**src/rtl/serial_pkg.sv**
```systemverilog
// serial_pkg: shared state encoding, line levels and parity helper for serial_frame_rx.
package serial_pkg;
  typedef enum logic [2:0] {IDLE, DATA, PAR, STOP, RESYNC} state_t;
  localparam logic IDLE_LVL = 1'b0;
  localparam logic START_LVL = 1'b1;
  localparam logic STOP_LVL = 1'b0;
  function automatic logic parity(input logic [31:0] w, input logic odd);
    return ^w ^ odd;
  endfunction
endpackage

```
**src/rtl/serial_frame_rx.sv**
```systemverilog
// serial_frame_rx: framed one-bit-per-clock serial receiver with valid/ready word output and error pulses.
module serial_frame_rx
  import serial_pkg::*;
#(
  parameter int WIDTH = 8,
  parameter int MSB_FIRST = 0,
  parameter int PARITY_EN = 1,
  parameter int PARITY_ODD = 0
) (
  input  logic             clk,
  input  logic             reset,
  input  logic             in,
  input  logic             ready,
  output logic [WIDTH-1:0] data,
  output logic             valid,
  output logic             parity_err,
  output logic             frame_err,
  output logic             overrun,
  output logic             busy
);
  localparam int CW = $clog2(WIDTH + 1);
  state_t state, next;
  logic [CW-1:0] cnt;
  logic [WIDTH-1:0] shreg;
  logic par_bit, last, stop_ok, par_ok, good, load, perr, ferr;
  always_ff @(posedge clk)
    if (reset) state <= IDLE;
    else state <= next;
  always_comb begin
    next = state;
    case (state)
      IDLE:    next = in == START_LVL ? DATA : IDLE;
      DATA:    next = !last ? DATA : PARITY_EN != 0 ? PAR : STOP;
      PAR:     next = STOP;
      STOP:    next = in == STOP_LVL ? IDLE : RESYNC;
      RESYNC:  next = in == IDLE_LVL ? IDLE : RESYNC;
      default: next = IDLE;
    endcase
  end
  always_comb begin
    last = cnt == CW'(WIDTH - 1);
    busy = state != IDLE;
    stop_ok = state == STOP && in == STOP_LVL;
    ferr = state == STOP && in != STOP_LVL;
    par_ok = PARITY_EN == 0 || par_bit == parity(32'(shreg), PARITY_ODD != 0);
    good = stop_ok && par_ok;
    perr = stop_ok && !par_ok;
    load = good && (!valid || ready);
  end
  // Shift register is fully overwritten each frame, so it needs no clear between frames.
  always_ff @(posedge clk)
    if (reset) begin
      cnt <= '0;
      shreg <= '0;
      par_bit <= 1'b0;
      data <= '0;
      valid <= 1'b0;
      parity_err <= 1'b0;
      frame_err <= 1'b0;
      overrun <= 1'b0;
    end else begin
      cnt <= state == IDLE ? '0 : state == DATA ? cnt + 1'b1 : cnt;
      if (state == DATA) shreg <= MSB_FIRST != 0 ? {shreg[WIDTH-2:0], in} : {in, shreg[WIDTH-1:1]};
      if (state == PAR) par_bit <= in;
      if (load) data <= shreg;
      valid <= load || (valid && !ready);
      parity_err <= perr;
      frame_err <= ferr;
      overrun <= good && valid && !ready;
    end
endmodule

```
**config.mk**
```make
export PLATFORM = asap7
export DESIGN_NAME = serial_frame_rx
export DESIGN_NICKNAME = d
export VERILOG_FILES = /design/src/rtl/serial_pkg.sv /design/src/rtl/serial_frame_rx.sv
export SDC_FILE = /design/constraint.sdc
export NUM_CORES = 1
export LEC_CHECK = 0
export ABC_AREA = 1
export BUFFER_PORTS_ARGS = -buffer_cell BUFx2_ASAP7_75t_R
export CORE_MARGIN = 2
export CORE_UTILIZATION = 40
export CORNER = TC
export CTS_CLUSTER_DIAMETER = 30
export CTS_CLUSTER_SIZE = 10
export DETAILED_ROUTE_END_ITERATION = 10
export PLACE_DENSITY_LB_ADDON = 0.15
export SLEW_MARGIN = 10
export SYNTH_ARGS = -nofsm -noshare
export SYNTH_HDL_FRONTEND = slang
export SYNTH_SLANG_ARGS = --single-unit
export TNS_END_PERCENT = 5
```
**constraint.sdc**
```tcl
# times in ps, capacitances in fF
create_clock -name clk -period 305 [get_ports clk]
set_input_delay 15.25 -clock clk [delete_from_list [all_inputs] [get_ports clk]]
set_output_delay 15.25 -clock clk [all_outputs]
set_load 1 [all_outputs]
```
**asap7_excerpts/config.mk**
```make
# Some lines of asap7/config.mk
# A value set with ?= is a default, which the design's own settings replace.
export DONT_USE_CELLS          = *x1p*_ASAP7* *xp*_ASAP7*
export DONT_USE_CELLS          += SDF* ICG*
export IO_PLACER_H             ?= M4
export IO_PLACER_V             ?= M5
export PLACE_DENSITY ?= 0.60
export MIN_ROUTING_LAYER       ?= M2
export MIN_CLK_ROUTING_LAYER   ?= M4
export MAX_ROUTING_LAYER       ?= M7
```
**asap7_excerpts/tech.lef**
```lef
# Some lines of asap7/lef/asap7_tech_1x_201209.lef
LAYER M2
  TYPE ROUTING ;
  DIRECTION HORIZONTAL ;
  WIDTH 0.018 ;
  PITCH 0.045 0.036 ;
END M2
LAYER M3
  TYPE ROUTING ;
  DIRECTION VERTICAL ;
  PITCH 0.036 ;
  WIDTH 0.018 ;
END M3
LAYER M4
  TYPE ROUTING ;
  DIRECTION HORIZONTAL ;
  PITCH 0.048 ;
  WIDTH 0.024 ;
END M4
LAYER M5
  TYPE ROUTING ;
  DIRECTION VERTICAL ;
  PITCH 0.048 ;
  WIDTH 0.024 ;
END M5
LAYER M6
  TYPE ROUTING ;
  DIRECTION HORIZONTAL ;
  PITCH 0.064 ;
  WIDTH 0.032 ;
END M6
LAYER M7
  TYPE ROUTING ;
  DIRECTION VERTICAL ;
  PITCH 0.064 ;
  WIDTH 0.032 ;
  TYPE ROUTING ;
  DIRECTION VERTICAL ;
END M7
# Some lines of asap7/lef/asap7sc7p5t_28_R_1x_220121a.lef
SITE asap7sc7p5t
  CLASS CORE ;
  SIZE 0.054 BY 0.270 ;
END asap7sc7p5t
```
**asap7_excerpts/setRC.tcl**
```tcl
# Some lines of asap7/setRC.tcl
# kohm/um and fF/um, for estimates until the routed wires are extracted.
set_layer_rc -layer M2 -resistance 4.62311E-02 -capacitance 1.84542E-01
set_layer_rc -layer M3 -resistance 3.63251E-02 -capacitance 1.53955E-01
set_layer_rc -layer M4 -resistance 2.03083E-02 -capacitance 1.89434E-01
set_layer_rc -layer M5 -resistance 1.93005E-02 -capacitance 1.71593E-01
set_layer_rc -layer M6 -resistance 1.18619E-02 -capacitance 1.76146E-01
set_layer_rc -layer M7 -resistance 1.25311E-02 -capacitance 1.47030E-01
set_wire_rc -signal -resistance 3.23151E-02 -capacitance 1.73323E-01
set_wire_rc -clock -resistance 5.13971E-02 -capacitance 1.44549E-01
```
**asap7_excerpts/cells.lib**
```liberty
/* An excerpt, not the whole library; the values are those that the flow read. It holds, for a
   selection of cell families, the type with the most instances after synthesis (run 1). Some cells
   of the worst setup path after layout (run 1) are included. Delay tables are given for some arcs
   of that path, cut to the rows and columns near its slews and loads. Where several tables fit an
   arc's edges, the slowest sets its delay; tables that set no delay on this path are left out.
   Units and nominal conditions, the same in each file, are given once. Everything else is left out.
   */
/* asap7/lib/NLDM/asap7sc7p5t_AO_RVT_TT_nldm_211120.lib.gz */
library (asap7sc7p5t_AO_RVT_TT_nldm_211120) {
  delay_model : table_lookup;
  capacitive_load_unit (1,ff);
  leakage_power_unit : "1pW";
  time_unit : "1ps";
  voltage_unit : "1V";
  input_threshold_pct_fall : 50;
  input_threshold_pct_rise : 50;
  nom_temperature : 25;
  nom_voltage : 0.7;
  output_threshold_pct_fall : 50;
  output_threshold_pct_rise : 50;
  slew_lower_threshold_pct_fall : 10;
  slew_lower_threshold_pct_rise : 10;
  slew_upper_threshold_pct_fall : 90;
  slew_upper_threshold_pct_rise : 90;
  operating_conditions (PVT_0P7V_25C) {
    process : 1;
    temperature : 25;
    voltage : 0.7;
  }
  lu_table_template (delay_template_7x7_x1) {
    variable_1 : input_net_transition;
    variable_2 : total_output_net_capacitance;
  }
  cell (AOI21x1_ASAP7_75t_R) {
    area : 0.11664;
    pin (Y) {
      direction : output;
      function : "(!A1 * !B) + (!A2 * !B)";
      max_capacitance : 23.04;
      timing () {
        related_pin : "A2";
        timing_sense : negative_unate;
        timing_type : combinational;
        cell_fall (delay_template_7x7_x1) {
          index_1 ("40, 80");
          index_2 ("0.36, 0.72, 1.44, 2.88");
          values ( \
            "12.2613, 13.8808, 16.7794, 21.8327", \
            "15.6422, 17.7701, 21.5903, 27.9274" \
          );
        }
      }
    }
    pin (A1) {
      direction : input;
      capacitance : 1.11252;
      rise_capacitance : 1.09883;
      fall_capacitance : 1.11252;
    }
    pin (A2) {
      direction : input;
      capacitance : 0.963289;
      rise_capacitance : 0.963289;
      fall_capacitance : 0.962465;
    }
    pin (B) {
      direction : input;
      capacitance : 1.13437;
      rise_capacitance : 1.13437;
      fall_capacitance : 1.1324;
    }
  }
}
/* asap7/lib/NLDM/asap7sc7p5t_INVBUF_RVT_TT_nldm_220122.lib.gz */
library (asap7sc7p5t_INVBUF_RVT_TT_nldm_211120) {
  cell (INVx1_ASAP7_75t_R) {
    area : 0.04374;
    leakage_power () {
      value : 51.1588;
    }
    pin (Y) {
      direction : output;
      function : "!A";
      max_capacitance : 46.08;
    }
    pin (A) {
      direction : input;
      capacitance : 0.619928;
      rise_capacitance : 0.619928;
      fall_capacitance : 0.619647;
    }
  }
}
/* asap7/lib/NLDM/asap7sc7p5t_OA_RVT_TT_nldm_211120.lib.gz */
library (asap7sc7p5t_OA_RVT_TT_nldm_211120) {
  lu_table_template (delay_template_7x7_x1) {
    variable_1 : input_net_transition;
    variable_2 : total_output_net_capacitance;
  }
  cell (OA21x2_ASAP7_75t_R) {
    area : 0.10206;
    leakage_power () {
      value : 177.822;
    }
    pin (Y) {
      direction : output;
      function : "(A1 * B) + (A2 * B)";
      max_capacitance : 92.16;
    }
    pin (A1) {
      direction : input;
      capacitance : 0.554684;
      rise_capacitance : 0.547145;
      fall_capacitance : 0.554684;
    }
    pin (A2) {
      direction : input;
      capacitance : 0.584891;
      rise_capacitance : 0.583924;
      fall_capacitance : 0.584891;
    }
    pin (B) {
      direction : input;
      capacitance : 0.572654;
      rise_capacitance : 0.572654;
      fall_capacitance : 0.565111;
    }
  }
  cell (OAI21x1_ASAP7_75t_R) {
    area : 0.11664;
    pin (Y) {
      direction : output;
      function : "(!A1 * !A2) + (!B)";
      max_capacitance : 46.08;
      timing () {
        related_pin : "A1";
        timing_sense : negative_unate;
        timing_type : combinational;
        cell_rise (delay_template_7x7_x1) {
          index_1 ("10, 20, 40");
          index_2 ("1.44, 2.88, 5.76");
          values ( \
            "14.727, 20.4185, 31.5702", \
            "18.023, 23.7343, 34.8714", \
            "23.4895, 30.292, 41.7025" \
          );
        }
      }
    }
    pin (A1) {
      direction : input;
      capacitance : 1.1124;
      rise_capacitance : 1.1124;
      fall_capacitance : 1.09705;
    }
    pin (A2) {
      direction : input;
      capacitance : 0.952497;
      rise_capacitance : 0.952497;
      fall_capacitance : 0.952422;
    }
    pin (B) {
      direction : input;
      capacitance : 1.25069;
      rise_capacitance : 1.24855;
      fall_capacitance : 1.25069;
    }
  }
}
/* asap7/lib/NLDM/asap7sc7p5t_SEQ_RVT_TT_nldm_220123.lib */
library (asap7sc7p5t_SEQ_RVT_TT_nldm_220123) {
  lu_table_template (delay_template_7x7) {
    variable_1 : input_net_transition;
    variable_2 : total_output_net_capacitance;
  }
  cell (DFFHQNx1_ASAP7_75t_R) {
    area : 0.2916;
    leakage_power () {
      value : 229.737;
    }
    pin (QN) {
      direction : output;
      function : "IQN";
      max_capacitance : 46.08;
      timing () {
        related_pin : "CLK";
        timing_sense : non_unate;
        timing_type : rising_edge;
        cell_fall (delay_template_7x7) {
          index_1 ("40, 80");
          index_2 ("1.44, 2.88, 5.76, 11.52");
          values ( \
            "61.2689, 69.5821, 82.014, 102.663", \
            "69.0054, 77.3232, 89.7627, 110.403" \
          );
        }
      }
    }
    pin (CLK) {
      direction : input;
      capacitance : 0.474736;
      rise_capacitance : 0.474467;
      fall_capacitance : 0.474736;
    }
    pin (D) {
      direction : input;
      capacitance : 0.558822;
      rise_capacitance : 0.558822;
      fall_capacitance : 0.555706;
    }
    ff (IQN,IQNN) {
      clocked_on : "CLK";
      next_state : "!D";
    }
  }
}
/* asap7/lib/NLDM/asap7sc7p5t_SIMPLE_RVT_TT_nldm_211120.lib.gz */
library (asap7sc7p5t_SIMPLE_RVT_TT_nldm_211120) {
  lu_table_template (delay_template_7x7_x1) {
    variable_1 : input_net_transition;
    variable_2 : total_output_net_capacitance;
  }
  cell (AND2x2_ASAP7_75t_R) {
    area : 0.08748;
    leakage_power () {
      value : 149.786;
    }
    pin (Y) {
      direction : output;
      function : "(A * B)";
      max_capacitance : 92.16;
      timing () {
        related_pin : "B";
        timing_sense : positive_unate;
        timing_type : combinational;
        cell_fall (delay_template_7x7_x1) {
          index_1 ("40, 80");
          index_2 ("1.44, 2.88");
          values ( \
            "30.8326, 34.0313", \
            "39.9316, 43.3393" \
          );
        }
      }
    }
    pin (A) {
      direction : input;
      capacitance : 0.483326;
      rise_capacitance : 0.483326;
      fall_capacitance : 0.470103;
    }
    pin (B) {
      direction : input;
      capacitance : 0.526322;
      rise_capacitance : 0.526025;
      fall_capacitance : 0.526322;
    }
  }
  cell (NAND3x2_ASAP7_75t_R) {
    area : 0.2916;
    pin (Y) {
      direction : output;
      function : "(!A) + (!B) + (!C)";
      max_capacitance : 92.16;
      timing () {
        related_pin : "B";
        timing_sense : negative_unate;
        timing_type : combinational;
        cell_fall (delay_template_7x7_x1) {
          index_1 ("20, 40, 80");
          index_2 ("11.52, 23.04");
          values ( \
            "26.9003, 43.0798", \
            "31.7362, 48.0596", \
            "39.271, 57.4048" \
          );
        }
      }
    }
    pin (A) {
      direction : input;
      capacitance : 2.64384;
      rise_capacitance : 2.63564;
      fall_capacitance : 2.64384;
    }
    pin (B) {
      direction : input;
      capacitance : 2.58437;
      rise_capacitance : 2.58437;
      fall_capacitance : 2.48256;
    }
    pin (C) {
      direction : input;
      capacitance : 2.38467;
      rise_capacitance : 2.38467;
      fall_capacitance : 2.26772;
    }
  }
  cell (NOR2x2_ASAP7_75t_R) {
    area : 0.1458;
    leakage_power () {
      value : 164.126;
    }
    pin (Y) {
      direction : output;
      function : "(!A * !B)";
      max_capacitance : 92.16;
      timing () {
        related_pin : "A";
        timing_sense : negative_unate;
        timing_type : combinational;
        cell_rise (delay_template_7x7_x1) {
          index_1 ("10, 20");
          index_2 ("1.44, 2.88, 5.76");
          values ( \
            "10.9319, 13.8412, 19.5567", \
            "13.3093, 16.5588, 22.3175" \
          );
        }
      }
    }
    pin (A) {
      direction : input;
      capacitance : 1.93079;
      rise_capacitance : 1.86264;
      fall_capacitance : 1.93079;
    }
    pin (B) {
      direction : input;
      capacitance : 2.05083;
      rise_capacitance : 2.05083;
      fall_capacitance : 2.04352;
    }
  }
  cell (XOR2x1_ASAP7_75t_R) {
    area : 0.17496;
    pin (Y) {
      direction : output;
      function : "(A * !B) + (!A * B)";
      max_capacitance : 46.08;
      timing () {
        related_pin : "B";
        timing_sense : positive_unate;
        timing_type : combinational;
        when : "!A";
        cell_fall (delay_template_7x7_x1) {
          index_1 ("20, 40, 80");
          index_2 ("2.88, 5.76");
          values ( \
            "32.0501, 37.5974", \
            "37.9781, 43.6017", \
            "47.0368, 52.8648" \
          );
        }
      }
    }
    pin (A) {
      direction : input;
      capacitance : 1.519;
      rise_capacitance : 1.519;
      fall_capacitance : 1.50278;
    }
    pin (B) {
      direction : input;
      capacitance : 1.52258;
      rise_capacitance : 1.52258;
      fall_capacitance : 1.4808;
    }
  }
}
```
# The excerpt's cells in the synthesized netlist (run 1)
[synth_cells_by_type] lib_cell="INVx1" count=35 area_um2=1.531
[synth_cells_by_type] lib_cell="DFFHQNx1" count=28 area_um2=8.165
[synth_cells_by_type] lib_cell="OA21x2" count=20 area_um2=2.041
[synth_cells_by_type] lib_cell="OAI21x1" count=11 area_um2=1.283
[synth_cells_by_type] lib_cell="AND2x2" count=11 area_um2=0.962
[synth_cells_by_type] lib_cell="NOR2x2" count=8 area_um2=1.166
[synth_cells_by_type] lib_cell="NAND3x2" count=3 area_um2=0.875
[synth_cells_by_type] lib_cell="XOR2x1" count=2 area_um2=0.350
[synth_cells_by_type] lib_cell="AOI21x1" count=2 area_um2=0.233
[synth_cells_by_type] lib_cell="types not in the excerpt (15)" count=46 area_um2=4.826
[synth_cells_by_type] lib_cell="all cells" count=166 area_um2=21.433

# Cell delays on the worst setup path of the routed design (run 1)
# Extracted parasitics: loads include the wires, and delays are computed at the effective capacitance, not at the whole load.
[layout_launch] kind="register -> register" launch_clock_arrival_ps=50.9
[layout_path_arcs] lib_cell="DFFHQNx1" pins="CLK->QN" edge_in_out="rise->fall" wire_delay_in_ps=0.0 in_slew_ps=46.2 fanout=4 load_fF=3.79 cell_delay_ps=74.6
[layout_path_arcs] lib_cell="XOR2x1" pins="B->Y" edge_in_out="fall->fall" wire_delay_in_ps=0.2 in_slew_ps=42.0 fanout=3 load_fF=3.72 cell_delay_ps=39.9
[layout_path_arcs] lib_cell="NAND2x1" pins="B->Y" edge_in_out="fall->rise" wire_delay_in_ps=0.4 in_slew_ps=35.8 fanout=2 load_fF=4.00 cell_delay_ps=32.8
[layout_path_arcs] lib_cell="AOI21x1" pins="A2->Y" edge_in_out="rise->fall" wire_delay_in_ps=0.4 in_slew_ps=44.1 fanout=1 load_fF=1.22 cell_delay_ps=16.3
[layout_path_arcs] lib_cell="OAI21x1" pins="A1->Y" edge_in_out="fall->rise" wire_delay_in_ps=0.1 in_slew_ps=20.5 fanout=1 load_fF=2.69 cell_delay_ps=23.0
[layout_path_arcs] lib_cell="NAND3x2" pins="B->Y" edge_in_out="rise->fall" wire_delay_in_ps=0.2 in_slew_ps=32.0 fanout=16 load_fF=14.73 cell_delay_ps=32.4
[layout_path_arcs] lib_cell="AND2x2" pins="B->Y" edge_in_out="fall->fall" wire_delay_in_ps=4.9 in_slew_ps=58.0 fanout=1 load_fF=2.06 cell_delay_ps=36.3
[layout_path_arcs] lib_cell="NOR2x2" pins="A->Y" edge_in_out="fall->rise" wire_delay_in_ps=0.2 in_slew_ps=13.6 fanout=1 load_fF=0.62 cell_delay_ps=10.1
[layout_capture] arrival_ps=322.7 required_ps=347.9 path_slack_ps=25.3

==> results of run 1 <==
-- flip-flops by register name (all words and copies together) (netlist names) --
signal,cells
data,8
shreg,8
cnt,4
state,3
frame_err,1
overrun,1
par_bit,1
parity_err,1
valid,1
-- metrics by stage --
stage                     instance area [µm²]  hold WS [ps]
after floorplan                          21.4          9.96
after global placement                   24.0          28.8
after detailed placement                 24.0          29.8
after CTS                                24.9          8.56
after global routing                     24.9          5.38
final                                    24.9          8.92
-- layer usage --
| metal | up-vias | GRT usage [%] | wire length (µm) |
|---|---|---|---|
| M5 | 0 | 0.984 | 8 |
| M3 | 30 | 5.74 | 139 |
| M4 | 10 | 1.47 | 22 |
| M2 | 698 | 7.24 | 139 |
| M7 | - | 0 | 0 |
| M6 | 0 | 0 | 0 |
| M1 | 566 | - | - |
-- cell type report --
class                      instances  area, µm²  area share, %
sequential                        28       8.16           32.8
multi-input combinational         98       11.2           45.0
clock buffer                       3      0.219          0.880
timing repair buffer              28       2.10           8.45
inverter                          36       1.59           6.39
tap                               52       1.52           6.10
clock inverter                     1     0.0729          0.293
-- worst max path at each step --
stage | start | to | slack (ps) | cells after the start
after global placement | shreg[3] | data[7] | 32 | 7
final | shreg[3] | data[7] | 25 | 7
after floorplan | shreg[3] | data[5] | 43 | 8
after CTS | shreg[3] | data[7] | 24 | 7
after detailed placement | shreg[3] | data[7] | 27 | 7
after global routing | shreg[3] | data[7] | 16 | 7
-- cell families after synthesis --
kind of cell	share of synthesized area (%)
AOI/OAI and AO/OA	19.3
buffers and inverters	9.66
and+or+nand+nor	27.6
xor gates and xnor gates	5.37
DFF	38.1
-- power by group through the flow --
stage | sequential (µW) | clock, µW | combinational [µW]
2_1_floorplan | 120 | 0 | 46.0
3_3_place_gp | 120 | 0 | 50.8
3_5_place_dp | 120 | 0 | 51.5
4_1_cts | 115 | 46.8 | 53.0
5_1_grt | 115 | 50.5 | 55.1
6_report | 115 | 45.5 | 52.6
-- cell usage after synthesis --
library cell	instances
AOI21x1	2
INVx2	1
OAI21x1	11
NAND3x2	3
AND2x2	11
INVx1	35
OA21x2	20
XOR2x1	2
NOR3x1	1
AO21x1	4
AND2x4	3
XOR2x2	3
NOR2x1	8
NOR2x2	8
NAND2x1	7
OR4x1	1
XNOR2x2	2
BUFx2	3
DFFHQNx1	28
OA211x2	2
BUFx12f	1
AND3x1	8
AND4x1	1
OR3x1	1
-- worst max-delay path, delay by kind of cell, from the launching register on --
| kind | cells | cell delay, ps |
|---|---|---|
| AOI/OAI and AO/OA | 2 | 39 |
| xor gates and xnor gates | 1 | 40 |
| DFF | 1 | 75 |
| and+or+nand+nor | 4 | 111 |
==> out/results.ini, run 1 <==
[outcome]
status = complete, no violations

[global_route]
grt_pass1_vias = 1249
grt_max_degree = 18
grtUsageTotal_pct = 3.16
grt_pass1_wl_um = 535
overflow = 0

[setup_path]
required_ps = 348
crit_chain = XOR2x1, NAND2x1, AOI21x1, OAI21x1, NAND3x2, AND2x2, NOR2x2
slowest_stage = DFFHQNx1
r2r_start = shreg[3]
crit_arrival_ps = 323
critical_path.max_fanout = 16
rrSetupSlack_ps = 25
cp-start-kind = register
reg2regPathDepth = 7
end_kind = register
reg2reg_to = data[7]
criticalPathCategory = register to register
slowest_delay_ps = 75

[synth]
netlist_instances = 166
syn-mean-instance-area_um2 = 0.129
netlist_area_um2 = 21.4
synth_nets = 170
netlist.area_leader.share_pct = 38.1
synth_warnings = 1
yosys-top-cells-area = DFFHQNx1, OA21x2, INVx1
synth.yosys.seq_area_share_pct = 38.1
ys_ff_latch = 28
synth_largest_area_cell = DFFHQNx1
yosysUniqueCellTypes = 24

[timing]
finalHoldViolations = 0
finalSetupViolCount = 0
clock.fmax_ghz = 3.57
fin_crit_sh_pct = 91.7
final_max_slew_viol_count = 0
tightest_slew_ps = 83.1
fin_crit_ps = 280
setup_tns_ps = 0
setup_ws_ps = 25.3
relSlewSlack_pct = 74.0
finalClockSkew_ps = 6.81
rsz0062_at_grt = false

[route]
avgViaCountPerCell = 5.30
drcViolationCount = 0
routedWlPerCell_um = 1.26
ant_nets = 0
drt_iter0_drc = 8
vias = 1304
routed_wl_um = 310
drtPass1Iterations = 2

[pwr]
switchingPower_uw = 65.3
seqPwrFrac_pct = 53.8
p_total_uw = 213
p_comb_share_pct = 24.7
ir_worst_vdd_uv = 1980
powerDensity_mw_per_mm2 = 8560
netSwitchingFraction_pct = 30.7
p_leak_uw = 0.0224
clkPwrFrac_pct = 21.4
p_int_uw = 147

[final_layout]
final_layout_size_suffix_gt1_share_pct = 43.8
area_growth_pct = 16.0
utilization_pct = 48.9
diodes = 0
final_cell_mix = INVx1, DFFHQNx1, BUFx2
final_common_cell = INVx1
fin_cells = 246
nFillCells = 282
nNetsFinal = 199

[floorplanning]
die_area_um2 = 128
core_area_um2 = 50.8
pin_count = 17
die_w_um = 11.3
start_util_pct = 42.2
die_y_um = 11.3
fp-row-count = 26

[clock_network]
hold_buffers = 8
postCtsSetupBuffers = 0
cts_resized = 0
cts_buffers = 3
clockRootBuffer = BUFx2
clock_latency_ps = 53
path_clk_slew_ps = 52
clk_path_buf_depth = 2
cts.sinks = 28
cts_tree = done
h-tree-depth = 1

[job]
cap_violations = 0

[place]
place_ws_ps = 27.0
dp_cells = 234
post-dp-hpwl_um = 248
gp_congestion = 0.524
port_buffers = 16

[worst_hold_path]
holdCritPathClass = primary input to register
min_to = valid
whs_path_depth = 5
hold_path_startpoint = reset

(Power assumes the default switching activity.)
==> run 2, diff against run 1 <==
CORE_ASPECT_RATIO = 1.4   (was unset)
CORE_MARGIN = 1.5   (was 2)
clock period = 360 ps   (was 305 ps; I/O delays follow)
==> run 2 against run 1 <==
  * Clock skew shrank 2.4 ps
  * Critical path depth is the same
  * Combinational power shrank 17%
  * Largest power group unchanged
  * Clock power shrank 23%
  * Die area shrank 16%
  * Global-route usage grew 0.67 points
  * Clock-buffer cell count is the same
==> out/results.ini, run 2 (synthesis gave the netlist of run 1 again) <==
[place]
gp_congestion = 0.500
port_buffers = 16
post-dp-hpwl_um = 238
dp_cells = 241
place_ws_ps = 81.4

[floorplanning]
pin_count = 17
core_area_um2 = 51.5
die_y_um = 11.7
die_w_um = 9.19
start_util_pct = 41.6
fp-row-count = 31
die_area_um2 = 107

[setup_path]
end_kind = register
criticalPathCategory = register to register
crit_arrival_ps = 321
cp-start-kind = register
critical_path.max_fanout = 16
required_ps = 403

[timing]
final_max_slew_viol_count = 0
finalClockSkew_ps = 4.37
clock.fmax_ghz = 3.60
finalHoldViolations = 0
fin_crit_sh_pct = 77.1
rsz0062_at_grt = false
setup_ws_ps = 82.5
relSlewSlack_pct = 74.3
tightest_slew_ps = 82.3
finalSetupViolCount = 0
setup_tns_ps = 0
fin_crit_ps = 277

[pwr]
switchingPower_uw = 52.7
p_leak_uw = 0.0218
seqPwrFrac_pct = 55.4
p_int_uw = 123
p_total_uw = 176
powerDensity_mw_per_mm2 = 7100
clkPwrFrac_pct = 19.9
p_comb_share_pct = 24.7
netSwitchingFraction_pct = 30.0
ir_worst_vdd_uv = 1460

[clock_network]
cts_buffers = 3
h-tree-depth = 1
postCtsSetupBuffers = 0
clock_latency_ps = 51
clockRootBuffer = BUFx2
cts_tree = done
hold_buffers = 6
cts.sinks = 28
path_clk_slew_ps = 45
cts_resized = 0
clk_path_buf_depth = 2

[final_layout]
final_cell_mix = INVx1, DFFHQNx1, BUFx2
utilization_pct = 48.0
fin_cells = 251
nFillCells = 277
area_growth_pct = 15.4
nNetsFinal = 195
final_layout_size_suffix_gt1_share_pct = 42.3
final_common_cell = INVx1
diodes = 0
reg_top3 = data (8), shreg (8), cnt (4)

[route]
vias = 1260
drtPass1Iterations = 2
drcViolationCount = 0
routedWlPerCell_um = 1.18
ant_nets = 0
avgViaCountPerCell = 5.02
routed_wl_um = 297
drt_iter0_drc = 40

[global_route]
grtUsageTotal_pct = 3.83
grt_pass1_vias = 1317
grt_max_degree = 24
overflow = 0
grt_pass1_wl_um = 543

[outcome]
status = complete, no violations

[worst_hold_path]
holdCritPathClass = primary input to register

[job]
cap_violations = 0

run 2: final timing paths:
path	startpoint	end	slack, ps	cells after the start
worst max-delay path	shreg[3]	data[4]	83	7
worst min-delay path	reset	valid	15	5
worst max register to register	shreg[3]	data[4]	83	7
worst min register to register	data[7]	data[7]	68	2
run 2: routing by layer:
layer,wire length [µm],track usage [%],vias up
M6,0,0,0
M2,116,7.36,661
M7,0,0,-
M5,12,1.56,0
M4,12,1.19,15
M3,155,8.42,28
M1,-,-,556
run 2: worst max-delay path, cell delays in order (launching register included):
cell and delay [ps]:
DFFHQNx1 75, XOR2x1 40, NAND2x1 32, AOI21x1 17, OAI21x1 23, NAND3x2 32, AND2x2 36, NOR2x2 10
run 2: cell type report:
type                            count  area, µm²  area share [%]
Multi-Input combinational cell     98       11.2            45.3
Sequential cell                    28       8.16            33.0
Timing Repair Buffer               24       1.76            7.13
Tap cell                           62       1.81            7.31
Inverter                           36       1.59            6.42
Clock buffer                        3      0.219           0.884
run 2: through the flow:
| step | cell area (µm²) | hold slack, ps |
|---|---|---|
| after CTS | 24.7 | 1.22 |
| after global routing | 24.7 | 14.1 |
| after floorplan | 21.4 | 12.7 |
| final | 24.7 | 15.2 |
| after detailed placement | 24.0 | 31.6 |
| after global placement | 24.0 | 31.4 |
run 2: power by group through the flow:
stage / sequential (µW) / clock (µW) / combinational [µW]
after global placement: 102 / 0 / 42.3
after detailed placement: 102 / 0 / 42.8
after CTS: 97.4 / 35.4 / 43.8
after global routing: 97.6 / 37.9 / 46.1
final: 97.4 / 35.0 / 43.4
after floorplan: 101 / 0 / 38.9
==> run 3, diff against run 2 <==
ABC_AREA = 0   (was 1)
clock period = 250 ps   (was 360 ps; I/O delays follow)
==> run 3 against run 2 <==
  * Die area decreased by 12%
  * Final area decreased by 8.5%
  * Flip-flop and latch count unchanged
  * Register-to-register slack got worse by 100 ps
  * Non-clock buffer count increased by 13
  * Clock-buffer cell count unchanged
  * Via count decreased by 2.0%
  * The flow now finishes with violations (negative setup slack)
  * Cell count decreased by 8.0%
  * First-iteration DRC count increased by 50%
  * Core utilization increased by 5.3 points
  * Highest routed layer unchanged
  * Power increased by 42%
==> out/results.ini, run 3 <==
[global_route]
grt_use_m4_pct = 1.27
use_m2_pct = 7.03
grtUsageTotal_pct = 3.94
grt_pass1_vias = 1219
grt_pass1_wl_um = 506
use_m3_pct = 9.21
overflow = 0
grt_max_degree = 23
grt.busiest_layer = M3

[timing]
holdWs_ps = 3.33
finalClockSkew_ps = 5.89
tightest_slew_ps = 119
finalSetupViolCount = 10
final_max_slew_viol_count = 0
finalHoldViolations = 0
setup_tns_ps = -141
fin_crit_sh_pct = 107
setup_ws_ps = -17.7
rsz0062_at_grt = true
relSlewSlack_pct = 62.8
fin_crit_ps = 268
clock.fmax_ghz = 3.74

[synth]
netlist_instances = 138
synth.yosys.seq_area_share_pct = 45.4
synth_nets = 142
netlist_area_um2 = 18.0
ys_ff_latch = 28
synth_largest_area_cell = DFFHQNx1
netlist.area_leader.share_pct = 45.4
yosysUniqueCellTypes = 18
yosys-top-cells-count = INVx1, DFFHQNx1, OA211x2, OR3x1, NAND2x1
syn-mean-instance-area_um2 = 0.130
synth_warnings = 1
yosys-top-cells-area = DFFHQNx1, OA211x2, INVx1
synthMostInstantiatedCell = INVx1
synth-async-reset-ratio_pct = 0
synthFlopType = DFFHQNx1

[place]
place_area_um2 = 21.7
post-dp-hpwl_um = 229
place_ws_ps = -18.1
port_buffers = 16
gp_congestion = 0.507

[setup_path]
required_ps = 288
end_kind = register
startpoint = shreg[3]
cp-start-kind = register
path_buf_inv = 0
worst_path_most_repeated_cell = XNOR2x1
crit_chain = XNOR2x2, XNOR2x1, XNOR2x1, XNOR2x1, OR3x1, NOR2x1
r2r_start = shreg[3]
crit_arrival_ps = 306
criticalPathCategory = register to register
slowest_delay_ps = 65
critical_path.max_fanout = 6
critPathTopFamily = XOR/XNOR gates
slowest_stage = DFFHQNx1

[pwr]
clkPwrFrac_pct = 20.0
p_int_uw = 177
powerDensity_mw_per_mm2 = 11000
seqPwrFrac_pct = 56.2
p_leak_uw = 0.0207
netSwitchingFraction_pct = 29.0
p_comb_share_pct = 23.7
switchingPower_uw = 72.1
ir_worst_vdd_uv = 4660

[clock_network]
cts_buffers = 3
clock_latency_ps = 52
cts.sinks = 28
path_clk_slew_ps = 47
clk_path_buf_depth = 2
h-tree-depth = 1
clockRootBuffer = BUFx2
cts_tree = done
cts_resized = 0

[final_layout]
utilization_pct = 53.3
final_layout_size_suffix_gt1_share_pct = 40.6
reg_top3 = data (8), shreg (8), cnt (4)
final_common_cell = INVx1
nNetsFinal = 181
final_cell_mix = INVx1, DFFHQNx1, BUFx2
diodes = 0
final_area_um2 = 22.6
area_growth_pct = 25.8

[route]
drtPass1Iterations = 2
wl_m3_um = 164
drt_iter0_drc = 60
dr_wl_m4_um = 17
routedWlPerCell_um = 1.29
vias = 1235
avgViaCountPerCell = 5.35
drcViolationCount = 0
ant_nets = 0
routed_wl_um = 298
wirelength_m2_um = 108

[outcome]
status = finished, violations left
failed_checks = negative setup slack

[floorplanning]
start_util_pct = 42.4
fp-row-count = 28
die_y_um = 10.9
core_area_um2 = 42.5
die_area_um2 = 94.8
pin_count = 17
die_w_um = 8.67

[worst_hold_path]
holdCritPathClass = primary input to register
hold_path_startpoint = reset

[job]
cap_violations = 0

-- run 3: routing by layer --
metal  vias to the layer above  part of all wire, %
M5                           0                  2.7
M3                          37                   55
M7                           -                    0
M4                          10                  5.7
M6                           0                    0
M1                         521                    -
M2                         667                   36
-- run 3: area by class of cell --
class / count / area (µm²)
multi-input cells: 78 / 8.43
flip-flops and latches: 28 / 8.16
inverters: 29 / 1.27
well taps: 56 / 1.63
clock buffers: 3 / 0.219
repair buffers: 37 / 2.92
fillers: 226 / 19.8
-- run 3: logic make-up after synthesis --
| family | count (synthesis) | share of synthesized area (%) |
|---|---|---|
| and+or+nand+nor | 43 | 21.0 |
| buffers and inverters | 33 | 9.08 |
| DFF | 28 | 45.4 |
| AOI/OAI and AO/OA | 25 | 16.3 |
| xor gates and xnor gates | 9 | 8.27 |
-- run 3: final timing paths --
kind	slack, ps	endpoint	depth (start not counted)
worst min-delay path	3	cnt[2]	4
worst max-delay path	-18	overrun	6
worst min register to register	61	par_bit	1
worst max register to register	-18	overrun	6
-- run 3: through the flow --
| stage | power, µW | instances |
|---|---|---|
| 6_report | 249 | 231 |
| 5_1_grt | 256 | 231 |
| 4_1_cts | 250 | 231 |
| 3_5_place_dp | 198 | 220 |
| 3_3_place_gp | 197 | 220 |
| 2_1_floorplan | 196 | 138 |
-- run 3: timing repair --
item / in CTS / in global routing
endpoints found under the hold margin: 8 / 0
gates cloned: 1 / 0
setup endpoints to repair: 10 / 10
setup buffers: 1 / 0
pin swaps: 10 / 4
hold buffers: 6 / 0
-- run 3: worst reg2reg max path, delay by kind of cell, from the launching register on --
family                    cells  stage delay (ps)
and+or+nand+nor               2               58
xor gates and xnor gates      4              132
DFF                           1               65
-- run 3: power groups by stage --
| stage | logic [µW] | clock network [µW] | registers, µW |
|---|---|---|---|
| after detailed placement | 51.8 | 0 | 146 |
| after floorplan | 48.5 | 0 | 147 |
| final | 59.1 | 49.8 | 140 |
| after global placement | 51.3 | 0 | 146 |
| after global routing | 61.8 | 54.4 | 140 |
| after CTS | 59.3 | 50.9 | 140 |
